===== config.mk =====
export PLATFORM = ihp-sg13g2
export DESIGN_NAME = merge_arb
export DESIGN_NICKNAME = d
export VERILOG_FILES = /design/src/rtl/noc_pkg.sv /design/src/rtl/merge_arb_sync_fifo.sv /design/src/rtl/merge_arb.sv
export SDC_FILE = /design/constraint.sdc
export NUM_CORES = 1
export LEC_CHECK = 0
export BUFFER_PORTS_ARGS = -buffer_cell sg13g2_buf_2
export CAP_MARGIN = 25
export CORE_MARGIN = 18
export CORE_UTILIZATION = 55
export DETAILED_ROUTE_END_ITERATION = 6
export GPL_TIMING_DRIVEN = 0
export PLACE_DENSITY = 0.9
export SLEW_MARGIN = 20
export SYNTH_ARGS = -nofsm -noshare
export SYNTH_HDL_FRONTEND = slang
export SYNTH_SLANG_ARGS = --single-unit

===== constraint.sdc =====
create_clock -name clk -period 1.39 [get_ports clk]
set_input_delay 0.278 -clock clk [delete_from_list [all_inputs] [get_ports clk]]
set_output_delay 0.278 -clock clk [all_outputs]
set_load 0.02 [all_outputs]

===== src/rtl/noc_pkg.sv =====
// Shared NoC types: packet width, packet type, merge priority states, tagged FIFO entry.
// Latency: n/a (types and constants only).
// Backpressure: n/a.
package noc_pkg;

    localparam int WIDTH_PACKAGE = 33;

    typedef logic [WIDTH_PACKAGE-1:0] packet_t;

    // Which input wins when both offer a packet in the same cycle.
    typedef enum logic {
        PRI0 = 1'b0,
        PRI1 = 1'b1
    } pri_t;

    // Queued entry: source input index above the packet bits.
    typedef struct packed {
        logic    src;
        packet_t packet;
    } entry_t;

endpackage


===== src/rtl/merge_arb_sync_fifo.sv =====
// Circular-buffer FIFO with count-based full/empty and a held head value while empty.
// Latency: a push at edge k is visible on head_data at edge k; pop consumes the head at an edge.
// Backpressure: push is ignored while full (even with a same-cycle pop); pop is ignored while empty.
module sync_fifo #(
    parameter int WIDTH = 34,
    parameter int DEPTH = 2
) (
    input  logic             clk,
    input  logic             rst_n,
    input  logic             push,
    input  logic [WIDTH-1:0] push_data,
    input  logic             pop,
    output logic [WIDTH-1:0] head_data,
    output logic             full,
    output logic             empty
);

    localparam int AW = (DEPTH > 1) ? $clog2(DEPTH) : 1;
    localparam logic [AW:0] FULL_COUNT = (AW + 1)'(DEPTH);

    logic [WIDTH-1:0] mem [DEPTH];
    logic [AW-1:0]    wr_ptr;
    logic [AW-1:0]    rd_ptr;
    logic [AW:0]      count;
    logic [WIDTH-1:0] last_head;
    logic             do_push;
    logic             do_pop;

    assign full    = (count == FULL_COUNT);
    assign empty   = (count == '0);
    assign do_push = push & ~full;
    assign do_pop  = pop & ~empty;

    // While empty the output keeps showing the most recent head (zero after reset).
    assign head_data = empty ? last_head : mem[rd_ptr];

    // Pointer and occupancy bookkeeping; pointers wrap naturally at DEPTH.
    always_ff @(posedge clk or negedge rst_n) begin
        if (!rst_n) begin
            wr_ptr <= '0;
            rd_ptr <= '0;
            count  <= '0;
        end else begin
            if (do_push) begin
                wr_ptr <= wr_ptr + 1'b1;
            end
            if (do_pop) begin
                rd_ptr <= rd_ptr + 1'b1;
            end
            if (do_push && !do_pop) begin
                count <= count + 1'b1;
            end else if (do_pop && !do_push) begin
                count <= count - 1'b1;
            end
        end
    end

    // Storage array; contents are meaningless until written, so no reset.
    always_ff @(posedge clk) begin
        if (do_push) begin
            mem[wr_ptr] <= push_data;
        end
    end

    // Track the head shown each non-empty cycle so it can be held once the FIFO drains.
    always_ff @(posedge clk or negedge rst_n) begin
        if (!rst_n) begin
            last_head <= '0;
        end else if (!empty) begin
            last_head <= mem[rd_ptr];
        end
    end

endmodule


===== src/rtl/merge_arb.sv =====
// Two-input round-robin merge: one input packet per cycle tagged with its source into an output FIFO.
// Latency: packet accepted at edge k is on r_valid/r_data after edge k; earliest pop at edge k+1.
// Backpressure: input readies drop while the FIFO is full and stay low until a pop edge; r_ready never feeds the readies.
module merge_arb #(
    parameter int WIDTH_PACKAGE = noc_pkg::WIDTH_PACKAGE,
    parameter int DEPTH         = 2
) (
    input  logic                     clk,
    input  logic                     rst_n,
    input  logic                     l0_valid,
    output logic                     l0_ready,
    input  logic [WIDTH_PACKAGE-1:0] l0_data,
    input  logic                     l1_valid,
    output logic                     l1_ready,
    input  logic [WIDTH_PACKAGE-1:0] l1_data,
    output logic                     r_valid,
    input  logic                     r_ready,
    output logic [WIDTH_PACKAGE-1:0] r_data,
    output logic                     r_src
);

    import noc_pkg::*;

    pri_t                   pri;
    logic [1:0]             grant;
    logic                   full;
    logic                   empty;
    logic                   push;
    logic                   pop;
    logic [WIDTH_PACKAGE:0] push_entry;
    logic [WIDTH_PACKAGE:0] head_entry;

    // Grant: a lone requester wins outright; on contention the priority state decides.
    always_comb begin
        grant = 2'b00;
        if (l0_valid && l1_valid) begin
            grant = (pri == PRI0) ? 2'b01 : 2'b10;
        end else begin
            grant = {l1_valid, l0_valid};
        end
    end

    // Readies are gated by reset so an in-flight handshake is voided while rst_n is low.
    assign l0_ready = grant[0] & ~full & rst_n;
    assign l1_ready = grant[1] & ~full & rst_n;

    assign push       = l0_ready | l1_ready;
    assign push_entry = l1_ready ? {1'b1, l1_data} : {1'b0, l0_data};

    assign r_valid = ~empty;
    assign pop     = r_valid & r_ready;
    assign {r_src, r_data} = head_entry;

    // Priority FSM: after serving input N, the other input gets priority; idle cycles hold.
    always_ff @(posedge clk or negedge rst_n) begin
        if (!rst_n) begin
            pri <= PRI0;
        end else if (l0_ready) begin
            pri <= PRI1;
        end else if (l1_ready) begin
            pri <= PRI0;
        end
    end

    sync_fifo #(
        .WIDTH (WIDTH_PACKAGE + 1),
        .DEPTH (DEPTH)
    ) u_fifo (
        .clk       (clk),
        .rst_n     (rst_n),
        .push      (push),
        .push_data (push_entry),
        .pop       (pop),
        .head_data (head_entry),
        .full      (full),
        .empty     (empty)
    );

endmodule


==> impl_summary.md, run 1 <==
Yosys
In this run the mean area of a mapped cell was approximately 22 um2. The share of synthesized area in the top cell type comes to 0.586. Of the synthesized area, sequential elements account for 0.586. In the post-synthesis netlist, the biggest area contributors are sg13g2_dfrbpq_1 59%, sg13g2_mux2_1 14%, sg13g2_mux2_2 6.5%. The most common flop cell mapped by yosys is sg13g2_dfrbpq_1. The netlist uses 26 different library cells. The cell area after synthesis is 8940 um2.

Synthesis produced 408 cells. Summed over all instances, the cell type with the most area after synthesis is sg13g2_dfrbpq_1. For this run, the number of Yosys warnings is 1. After synthesis the netlist holds a flip-flop and latch count of 107.

Timing
The hold violation count in the final report is 0. Setup repair after global routing could not meet its margin everywhere. Once routing completed, OpenROAD measured the worst setup slack at -214 ps. The number of pins exceeding their max-slew limit in the final report was 0. In this run the tightest slew margin relative to its limit is 0.870.

The worst clock skew is about 4.6 ps. Setup violations remaining at the end of the flow were counted as 63. The final clock period utilization by the worst path is 1.15. For the pin with the worst max-slew slack, the measured transition is 325 ps. Based on the critical path, the design can be clocked at up to just over 600 MHz. For the finished layout, the period the worst path requires is 1600 ps. The max-fanout violation count is 1.

Routing
The routed wire length is 26.2 mm. The average wire per standard cell is 37.8 um. Once detail routing completed, the nets flagged for antenna violations numbered 0.

The residual DRC count is 0. The detail-routed via count per cell is 6.64. The detailed router finished its first iteration with 337 violations. Across all layers, the routed design uses 4610 vias. The total iterations of the first detailed-routing run is 4.

Die
The height of the chip is approximately 160 um. During tapcell insertion the tool placed 0 well taps. The initial utilization of the core area, before any placement, comes to 0.564. After floorplanning, the core was sized to cover about 16000 um2.

The floorplan step set the die width to 164 um. The die footprint is 26700 um2. The site row count is 33. The number of ports placed on the die boundary is around 110.

Placed design
The wire-length estimate of the detail-placed layout is between 10 and 15 mm. The total of buffers placed on input and output ports is 107. The weighted congestion reported at the end of routability-driven placement is 0.507. Summing all placed instances gives a cell area of around 11000 um2. Before CTS, the worst setup slack after placement is -1050 ps. The post-placement cell count is 612.

CTS
The clock tree from TritonCTS is built. The number of buffers added by the clock tree synthesis step is 17. The tree is rooted in a sg13g2_buf_4. The H-tree was split into 4 levels. The clock-pin transition on the worst setup and hold timing paths is roughly 40 ps. The quantity of hold-fixing buffers added after cts is 0. The tree built by TritonCTS fans out to 107 sinks.

The worst-case clock buffer depth is 2. The clock latency reported for the late side of the worst-skew pair is around 350 ps.

Layout
With fillers left out, the area of the finished cells amounts to 12700 um2. At the end of the flow the core is filled with cells to 0.798. For this run, the post-layout net count is 762. Relative to the synthesized area, the layout overhead comes to 41.7%. The non-filler instance count after layout is 694.

In the final layout, the share of cells above drive strength 1 is 0.378. The final antenna diode count is 0.

Setup path
The type of element capturing the critical path is a primary output. In this run the worst path has a maximum fanout of 8. The worst reg-to-reg setup slack is -140 ps. The launch instance of the worst register-to-register path is u_fifo.rd_ptr. Counting cells, the worst reg-to-reg path comes to 15. Data arrives at the worst endpoint at 1330 ps. The critical path class is register to primary output. The required time reported for the critical path endpoint is 1110 ps.

The critical path startpoint is u_fifo.count[0]. The kind of start point of the critical path is a register. In this run the critical register-to-register path is captured at u_fifo.last_head[23]. The worst setup path endpoint is r_data[7].

GRT
The number of antenna violations at the first check in global routing is 0. Across every metal layer, demand over resource in global routing totals 0.111. Summed over all layers, the global routing overflow is 0.

The first-pass GRT wire length is 32.3 mm. The maximum number of pins on one net before global-route repair is 17. The number of global-route vias before repair is around 4200.

Status
The flow ran to the end, but the final reports show violations. The checks that failed: fanout limit, setup timing.

Worst hold path
The type of the most critical hold path is input port to asynchronous set/reset pin.

Flow run
The tool flagged a number of max-cap violations equal to 0.

Power and ir drop
The power density of the placed cells is 1130 nW/um2. The worst-case IR drop observed on VDD is 20.1 mV. Summed over all cells, the static leakage comes to around 0.34 uW.
-- cell usage after synthesis, types with 2 or more instances --
cell and count:
sg13g2_mux2_1 70, sg13g2_dfrbpq_1 107, sg13g2_nand3_1 3, sg13g2_nor2_1 3, sg13g2_and2_1 3, sg13g2_buf_1 23, sg13g2_mux2_2 29, sg13g2_inv_1 4
sg13g2_nand2b_1 2, sg13g2_or2_1 2, sg13g2_nand2_1 37, sg13g2_nor2b_1 35, sg13g2_a21oi_1 36, sg13g2_o21ai_1 40, sg13g2_buf_16 3
-- per-layer routing --
| layer | GRT usage | routed length (um) | vias up |
|---|---|---|---|
| Metal1 | - | - | 2000 |
| Metal2 | 0.304 | 13700 | 2280 |
| Metal3 | 0.145 | 9570 | 330 |
| Metal4 | 0.0174 | 2930 | 0 |
| Metal5 | 0 | 0 | - |
-- final cells by class --
type / count / area [um2]
clock buffer: 17 / 392
buffer: 22 / 555
inverter: 5 / 32.7
multi-input combinational: 267 / 3510
fill: 487 / 3200
clock inverter: 5 / 27.2
tie: 68 / 494
sequential: 107 / 5250
timing repair buffer: 203 / 2410
-- cell usage in the layout (no fill, tap or decap), types with 3 or more instances in the layout --
| cell | count |
|---|---|
| sg13g2_buf_2 | 118 |
| sg13g2_dfrbpq_1 | 104 |
| sg13g2_mux2_1 | 70 |
| sg13g2_tiehi | 68 |
| sg13g2_buf_1 | 56 |
| sg13g2_buf_8 | 41 |
| sg13g2_o21ai_1 | 40 |
| sg13g2_nand2_1 | 31 |
| sg13g2_mux2_2 | 29 |
| sg13g2_nor2b_1 | 20 |
| sg13g2_a21oi_1 | 18 |
| sg13g2_a21oi_2 | 18 |
| sg13g2_buf_16 | 17 |
| sg13g2_nor2b_2 | 15 |
| sg13g2_buf_4 | 10 |
| sg13g2_inv_1 | 9 |
| sg13g2_nand2_2 | 6 |
| sg13g2_nand3_1 | 3 |
| sg13g2_and2_1 | 3 |
| sg13g2_dfrbpq_2 | 3 |
-- power by group --
| group | internal [uW] | switching, uW |
|---|---|---|
| sequential | 6240 | 638 |
| clock | 883 | 806 |
| combinational | 3090 | 2720 |
-- flip-flops by register name (all words and copies together), names as in the netlist --
| register | cells |
|---|---|
| u_fifo.rd_ptr | 1 |
| u_fifo.wr_ptr | 1 |
| u_fifo.last_head | 34 |
| pri | 1 |
| u_fifo.count | 2 |
| u_fifo.mem | 68 |
-- how the worst min path moves through the flow --
stage,depth (start not counted),endpoint
6_report,1,u_fifo.last_head[32]
3_5_place_dp,2,u_fifo.last_head[4]
5_1_grt,1,u_fifo.last_head[32]
4_1_cts,2,u_fifo.count[1]
3_3_place_gp,2,u_fifo.last_head[13]
2_1_floorplan,2,u_fifo.mem[1][33]
-- kinds of logic (layout without fill, tap and decap cells) --
logic type | count (synthesis) | after routing | share of synthesized area
flops | 107 | 107 | 0.586
mux | 99 | 99 | 0.207
simple gates | 90 | 90 | 0.0852
compound gates | 77 | 77 | 0.0783
buf+inv | 33 | 252 | 0.0412
other cells | 1 | 68 | 0.000812
xor+xnor | 1 | 1 | 0.00162
-- critical path, cell delays in order, from the launching register on --
cell	delay, ps
sg13g2_dfrbpq_2	210
sg13g2_nor2_2	50
sg13g2_buf_8	90
sg13g2_buf_16	70
sg13g2_buf_16	80
sg13g2_buf_16	70
sg13g2_buf_16	70
sg13g2_o21ai_1	160
sg13g2_buf_2	160
-- timing repair --
action                     CTS  global route
setup endpoints to repair  120            96
pin swaps                   28            26
setup buffers               41            33
resized for setup           89            89
-- through the flow --
stage          hold WS [ps]  total power, uW  TNS (ps)
3_3_place_gp            281            10100    -38350
4_1_cts                 112            12800     -4740
2_1_floorplan           263             9010         0
3_5_place_dp            285            10400    -70200
5_1_grt                 127            14900    -10280
6_report                161            14400     -5460
Note: power is estimated with default switching activity, not from simulation.
==> run 2, diff against run 1 <==
SETUP_SLACK_MARGIN = 0.3   (was default)
==> run 2 against run 1 <==
The run still ends with fanout limit, setup timing unresolved. Combinational power increased by 11%. Maximum frequency shrank 18%. Sequential share of layout area decreased by 2.2 points. Die area unchanged. Clock power about the same. Power rose by 4.5%. Clock skew is 6.2 ps higher. Critical path depth rose by 12. Clock-buffer cell count stayed put. Via count rose by 12%. Sequential power is essentially flat. Wire length rose by 15%. Critical path type is now input port to register. Largest power group unchanged.
==> impl_summary.md, run 2 (synthesis gave the netlist of run 1 again) <==
CTS
The H-tree depth reported by CTS is 4 (unchanged). In this run the clock root is driven by a sg13g2_buf_4. The clock tree from TritonCTS is built.

The clock latency reported for the late side of the worst-skew pair is 350 ps (about the same). The clock sink total is 107 (unchanged). The number of buffers added by the clock tree synthesis step is 17 (unchanged). The worst-case clock buffer depth is 2 (unchanged). The clock-pin transition on the worst setup and hold timing paths is 50 ps (about the same).

Routing
The detail-routed via count per cell is 6.83 (+2.8%). The total iterations of the first detailed-routing run is 5 (+1). The wire length on Metal3 is 11.4 mm (+19%). The detailed router used layers up to and including Metal5.

The number of nets with antenna violations after routing is 0 (unchanged). The routed wire length on Metal4 is 4.39 mm (+50%). The number of DRC violations after detailed-routing iteration 0 is 574 (+70%). The via total after detailed routing came to 5142 (+12%). The Metal2 wire length was 14.3 mm (+4.1%).

The residual DRC count is 0 (unchanged). The routed wire length came to 30.1 mm (+15%). The average wire per standard cell is 40.0 um (+5.8%).

Power and ir drop
The power density of the placed cells is 1120 nW/um2 (-1.1%). The post-route total power is 15000 uW (+4.5%). The leakage power total is 0.319 uW (-7.2%). The worst supply voltage drop on vdd is 14.3 mV (-29%).

Setup path
The worst register-to-register path ends at u_fifo.mem[1][33]. The data arrival time of the critical path is 2160 ps (+830 ps). The maximum fanout along the worst path is 8 (unchanged). STA classifies the critical path endpoint as a register.

The kind of start point of the critical path is an input port. The launch instance of the worst register-to-register path is u_fifo.count[0]. The slowest stage of the critical path belongs to the cell sg13g2_o21ai_1. The worst reg-to-reg path cell count is 18 (+3). The required time reported for the critical path endpoint is 1580 ps (+470 ps).

The cell type with the highest occurrence count on the critical path is sg13g2_buf_1. The signal on the critical path passes through buf_2, buf_4, buf_8, buf_4, and2_2, nand3_1, buf_1, buf_1, buf_1, buf_1, buf_1, buf_1, buf_2, buf_2, buf_1, buf_2, buf_2, buf_1, buf_2, o21ai_1. The largest stage delay on the critical path came to 160 ps (-50 ps). The worst reg-to-reg setup slack is -560 ps (-420 ps). By startpoint and endpoint, the worst setup path is classified as input port to register.

Timing
The number of failing setup endpoints in the final timing report is 109 (+73%). The max-fanout violation count was 1 (unchanged). The maximum achievable frequency is 509 MHz (-18%). The pin slew with the least headroom to its limit is 311 ps (-14.1 ps). Setup repair after global routing could not meet its margin everywhere. The final period demand of the worst path is 1960 ps (+360 ps).

The worst clock skew is 10.8 ps (+6.18 ps). The number of pins exceeding their max-slew limit in the final report came to 0 (unchanged). The final clock period utilization by the worst path was 1.41 (+0.259). The hold violation count in the final report is 0 (unchanged). The worst slew margin relative to its limit came to 0.876 (+0.00562). The smallest setup slack after layout is -574 ps (-360 ps).

Die
The height of the chip is 164 um (unchanged). The tapcell count is 0 (unchanged). The site row count was 33 (unchanged).

The effective utilization at floorplan is 0.564 (unchanged). The number of ports placed on the die boundary came to 108 (unchanged). The area of the core is 15900 um2 (unchanged).

The width of the die is 164 um (unchanged). The die footprint was 26700 um2 (unchanged).

Worst hold path
In this run the most critical hold path is launched from r_ready. The worst hold path endpoint is u_fifo.count[1]. The hold-critical path depth is 2. The type of the most critical hold path is input port to register.

Placed design
The detailed-placement wirelength estimate is 14.6 mm (+2.3%). The total of buffers placed on input and output ports was 107 (unchanged). The weighted congestion reported at the end of routability-driven placement is 0.508 (+0.14%). The pre-CTS setup slack is -990 ps (+57.9 ps).

Layout
The top cell types in the final layout, fill and taps aside, are 124 x sg13g2_buf_2, 104 x sg13g2_dfrbpq_1, 97 x sg13g2_buf_1. From synthesis to final layout, the design area changed by 49.6%. The layout cell share with drive strength beyond 1 is 0.339 (-0.0389). The most frequent standard cell in the layout excluding fill and tap cells is sg13g2_buf_2. u_fifo.mem holds more flip-flops than any other register.

The final-stage net count was 821 (+7.7%). The flip-flop count of the largest register, all copies and words added is 68 (unchanged). The final antenna diode count came to 0 (unchanged). The largest registers in the layout are u_fifo.mem x68, u_fifo.last_head x34, u_fifo.count x2.

GRT
The overall global routing resource usage is 0.136 (+0.0244). The leftover overflow at the end of global routing is 0 (unchanged). The number of global-route vias before repair is 4751 (+12%). The number of antenna violations at the first check in global routing was 0 (unchanged). The first-pass GRT wire length was 38.9 mm (+20%).

The maximum number of pins on one net before global-route repair was 17 (unchanged).

Flow run
The max-capacitance violation count is 0 (unchanged).

Status
The final reports fail on fanout limit, setup timing. The run finished, with violations left.
==> run 2: worst max-delay path by stage <==
stage / start / end / slack [ps] / cells past startpoint
4_1_cts: u_fifo.count[0] / u_fifo.mem[0][33] / -200 / 18
2_1_floorplan: u_fifo.count[0] / u_fifo.mem[1][24] / 160 / 8
6_report: rst_n / u_fifo.mem[1][33] / -570 / 20
3_5_place_dp: rst_n / u_fifo.mem[1][27] / -990 / 11
3_3_place_gp: rst_n / u_fifo.mem[0][24] / -570 / 7
5_1_grt: u_fifo.count[0] / u_fifo.mem[1][33] / -600 / 18
==> run 2: area by class of cell <==
class                   count  area [um2]
flip-flops and latches    107        5250
multi-input cells         267        3380
repair buffers            256        3140
fillers                   433        2490
plain buffers              28         670
tie cells                  68         494
clock buffers              17         392
inverters                   5        34.5
clock inverters             5        27.2
==> run 2: per-layer routing <==
layer / global-route usage / vias to the layer above
Metal5: 0 / -
Metal4: 0.0177 / 10
Metal3: 0.179 / 489
Metal2: 0.372 / 2526
Metal1: - / 2117
==> run 2: report_power, final <==
| group | internal, uW | switching, uW |
|---|---|---|
| Clock | 881 | 820 |
| Sequential | 6240 | 633 |
| Combinational | 3370 | 3070 |
==> run 2: what timing repair did <==
item / CTS / global route
endpoints found under the setup margin: 139 / 119
gates resized for setup: 143 / 40
pin swaps: 40 / 20
hold buffers: 0 / 0
setup buffers: 87 / 32
==> run 2: metrics by stage <==
step	instances	instance area [um2]	hold slack, ps	setup TNS (ps)	util
5_1_grt	753	13400	149	-26070	0.843
3_3_place_gp	582	10400	280	-37650	0.657
6_report	753	13400	166	-22610	0.843
2_1_floorplan	475	9450	263	0	-
4_1_cts	721	12900	124	-8270	0.811
3_5_place_dp	612	10600	283	-62850	0.670
==> run 2: worst max-delay path, delay by kind of cell <==
family          cells  cell delay, ps
simple gates        2             270
compound gates      1             160
buf+inv            17            1440
==> run 3, diff against run 2 <==
RECOVER_POWER = 25   (was default)
TNS_END_PERCENT = 30   (was default)
==> run 3 against run 2 <==
The run still ends with fanout limit, setup timing unresolved. Maximum frequency grew 14%. Clock-buffer cell count stayed put. Critical endpoint is now r_data[11]. Global-route usage decreased by 1.2 points. Sequential cell count unchanged. Worst hold slack better by 17 ps.
==> impl_summary.md, run 3 (synthesis gave the netlist of run 1 again) <==
Status
The flow ran to the end, but the final reports show violations. The checks that failed: fanout limit, setup timing.

Die
The tapcell count was 0 (unchanged). The die footprint is 26700 um2 (unchanged). The site row count came to 33 (unchanged). The area of the core is 15900 um2 (unchanged). The number of ports placed on the die boundary is 108 (unchanged).

The effective utilization at floorplan is 0.564 (unchanged). The height of the chip is 164 um (unchanged). The width of the die was 164 um (unchanged).

Timing
The final period demand of the worst path is 1720 ps (-246 ps). The smallest setup slack after layout is -328 ps (+246 ps). The number of pins exceeding their max-slew limit in the final report came to 0 (unchanged). The summed negative setup slack over all endpoints came to -18360 ps (+4250 ps). The number of failing setup endpoints in the final timing report is 103 (-5.5%). The max-fanout violation count was 1 (unchanged). The pin slew with the least headroom to its limit came to 319 ps (+7.77 ps).

The final hold slack came to 184 ps (+17.4 ps). The worst clock skew is 7.71 ps (-3.10 ps). Setup repair after global routing could not meet its margin everywhere. The maximum achievable frequency is 582 MHz (+14%).

The final clock period utilization by the worst path is 1.24 (-0.177). The hold violation count in the final report is 0 (unchanged). The worst slew margin relative to its limit is 0.873 (-0.00310).

Setup path
The sum of buffers and inverters on the critical path is 8 (-9). STA classifies the critical path startpoint as a register. The largest stage delay on the critical path was 200 ps (+40 ps).

The maximum fanout along the worst path is 8 (unchanged). STA classifies the critical path endpoint as a primary output. The top cell family by delay on the critical path is buffers and inverters. The required time reported for the critical path endpoint is 1110 ps (-470 ps). The worst setup path is of the register to primary output kind.

The slowest stage of the critical path is the sg13g2_dfrbpq_2 cell. The signal on the critical path passes through buf_8, nor2_2, buf_8, buf_16, buf_16, buf_16, buf_16, buf_1, o21ai_1, buf_2. The data arrival time of the critical path came to 1440 ps (-720 ps). The cell type with the highest occurrence count on the critical path is sg13g2_buf_16.

Layout
The area of all sequential standard cells is 5250 um2 (unchanged). The non-filler instance count after layout came to 719 (-4.5%). u_fifo.mem holds more flip-flops than any other register. The final antenna diode count was 0 (unchanged). The library cells used most frequently in the layout, excluding fill and tap cells, are 125 x sg13g2_buf_2, 104 x sg13g2_dfrbpq_1, 70 x sg13g2_mux2_1. The footprint of the multi-input gates came to 3430 um2 (+1.6%). The final-stage net count is 787 (-4.1%). The flip-flop count of the largest register, all copies and words added is 68 (unchanged). The layout cell share with drive strength beyond 1 is 0.364 (+0.0257). The filler cell count in the final layout came to 460 (+6.2%). Leaving out fill and tap cells, the most frequent cell in the layout is sg13g2_buf_2.

The largest registers in the layout are u_fifo.mem x68, u_fifo.last_head x34, u_fifo.count x2. The area growth from synthesis to layout is 46.0%.

CTS
The clock latency reported for the late side of the worst-skew pair was 350 ps (about the same). The worst-case clock buffer depth is 2 (unchanged). The number of buffers added by the clock tree synthesis step was 17 (unchanged). The H-tree depth reported by CTS is 4 (unchanged). The quantity of hold-fixing buffers added after cts came to 0 (unchanged). The clock tree from TritonCTS is built. The clock sink total came to 107 (unchanged). The tree is rooted in a sg13g2_buf_4. The clock-pin transition on the worst setup and hold timing paths is 40 ps (about the same).

Power and ir drop
The clock network fraction of total power was 0.114 (about the same). The leakage power total is 0.330 uW (+3.4%). The fraction of power consumed by combinational cells was 0.423 (-0.006).

The internal power is 10400 uW (-0.78%). The fraction of power spent switching nets is 0.301 (-0.000785). The net switching component of the power is 4470 uW (-1.2%).

The worst supply voltage drop on vdd was 11.4 mV (-20%). The power density of the placed cells is 1140 nW/um2 (+1.5%). The sequential share of power was 0.463 (+0.005).

Routing
The routed wire length is 29.2 mm (-2.9%). The average wire per standard cell was 40.7 um (+1.6%). The residual DRC count is 0 (unchanged). The via total after detailed routing is 4809 (-6.5%).

The number of DRC violations after detailed-routing iteration 0 is 433 (-25%). The total iterations of the first detailed-routing run is 5 (unchanged). The number of nets with antenna violations after routing came to 0 (unchanged).

The detail-routed via count per cell is 6.69 (-2.1%).

GRT
The number of global-route vias before repair came to 4437 (-6.6%). The leftover overflow at the end of global routing came to 0 (unchanged). The first-pass GRT wire length is 35.5 mm (-8.9%).

The maximum number of pins on one net before global-route repair is 17 (unchanged). The number of antenna violations at the first check in global routing is 0 (unchanged). The overall global routing resource usage is 0.124 (-0.0121).

Placed design
The pre-CTS setup slack is -746 ps (+244 ps). The total of buffers placed on input and output ports is 107 (unchanged). The detailed-placement wirelength estimate is 14.4 mm (-1.8%). The post-placement cell count was 612 (unchanged). The weighted congestion reported at the end of routability-driven placement was 0.515 (+1.5%).

Worst hold path
The type of the most critical hold path is input port to register.

Flow run
The max-capacitance violation count is 0 (unchanged).
-- run 3: repair_timing --
item                       4_1_cts  5_1_grt
setup buffers                   59       26
pin swaps                       22       21
gates resized for setup        124       75
setup endpoints to repair      139      114
-- run 3: through the flow --
stage | cell area [um2] | util | total power (uW)
final | 13100 | 0.823 | 14900
after global routing | 13100 | 0.823 | 15300
after CTS | 12300 | 0.776 | 13200
after detailed placement | 10600 | 0.669 | 10500
after global placement | 10400 | 0.655 | 10100
after floorplan | 9430 | - | 9010
-- run 3: final timing paths --
check	slack [ps]	from	depth (start not counted)	endpoint
setup / recovery	-330	u_fifo.count[0]	10	r_data[11]
hold / removal	180	l0_valid	3	pri
setup reg to reg	-280	u_fifo.count[0]	18	u_fifo.last_head[1]
hold reg to reg	300	u_fifo.last_head[19]	2	u_fifo.last_head[19]
max in group asynchronous	500	rst_n	3	u_fifo.last_head[19]
min in group asynchronous	360	rst_n	2	u_fifo.last_head[31]
-- run 3: cell type report --
cell class | count | area share
Sequential cell | 107 | 0.402
Multi-Input combinational cell | 267 | 0.263
Timing Repair Buffer | 222 | 0.209
Buffer | 28 | 0.0540
Tie cell | 68 | 0.0378
Clock buffer | 17 | 0.0300
Inverter | 5 | 0.00264
Clock inverter | 5 | 0.00208
-- run 3: worst min-delay path, delay by kind of cell --
kind	cells	cell delay [ps]
AO/OA/AOI/OAI	1	70
AND/OR/NAND/NOR	1	60
buffers and inverters	1	80
-- run 3: power groups by stage --
| stage | Combinational, uW | Clock (uW) | Sequential [uW] |
|---|---|---|---|
| CTS | 4940 | 1610 | 6700 |
| global route | 6580 | 1780 | 6960 |
| detailed placement | 3730 | 0 | 6720 |
| floorplan | 2480 | 0 | 6540 |
| finish | 6290 | 1700 | 6890 |
| global placement | 3470 | 0 | 6630 |
-- run 3: layer usage --
layer / wire (um) / GRT usage / vias to the layer above
Metal1: - / - / 2055
Metal2: 14700 / 0.349 / 2323
Metal3: 10800 / 0.155 / 429
Metal4: 3780 / 0.0177 / 2
Metal5: 27 / 0 / -
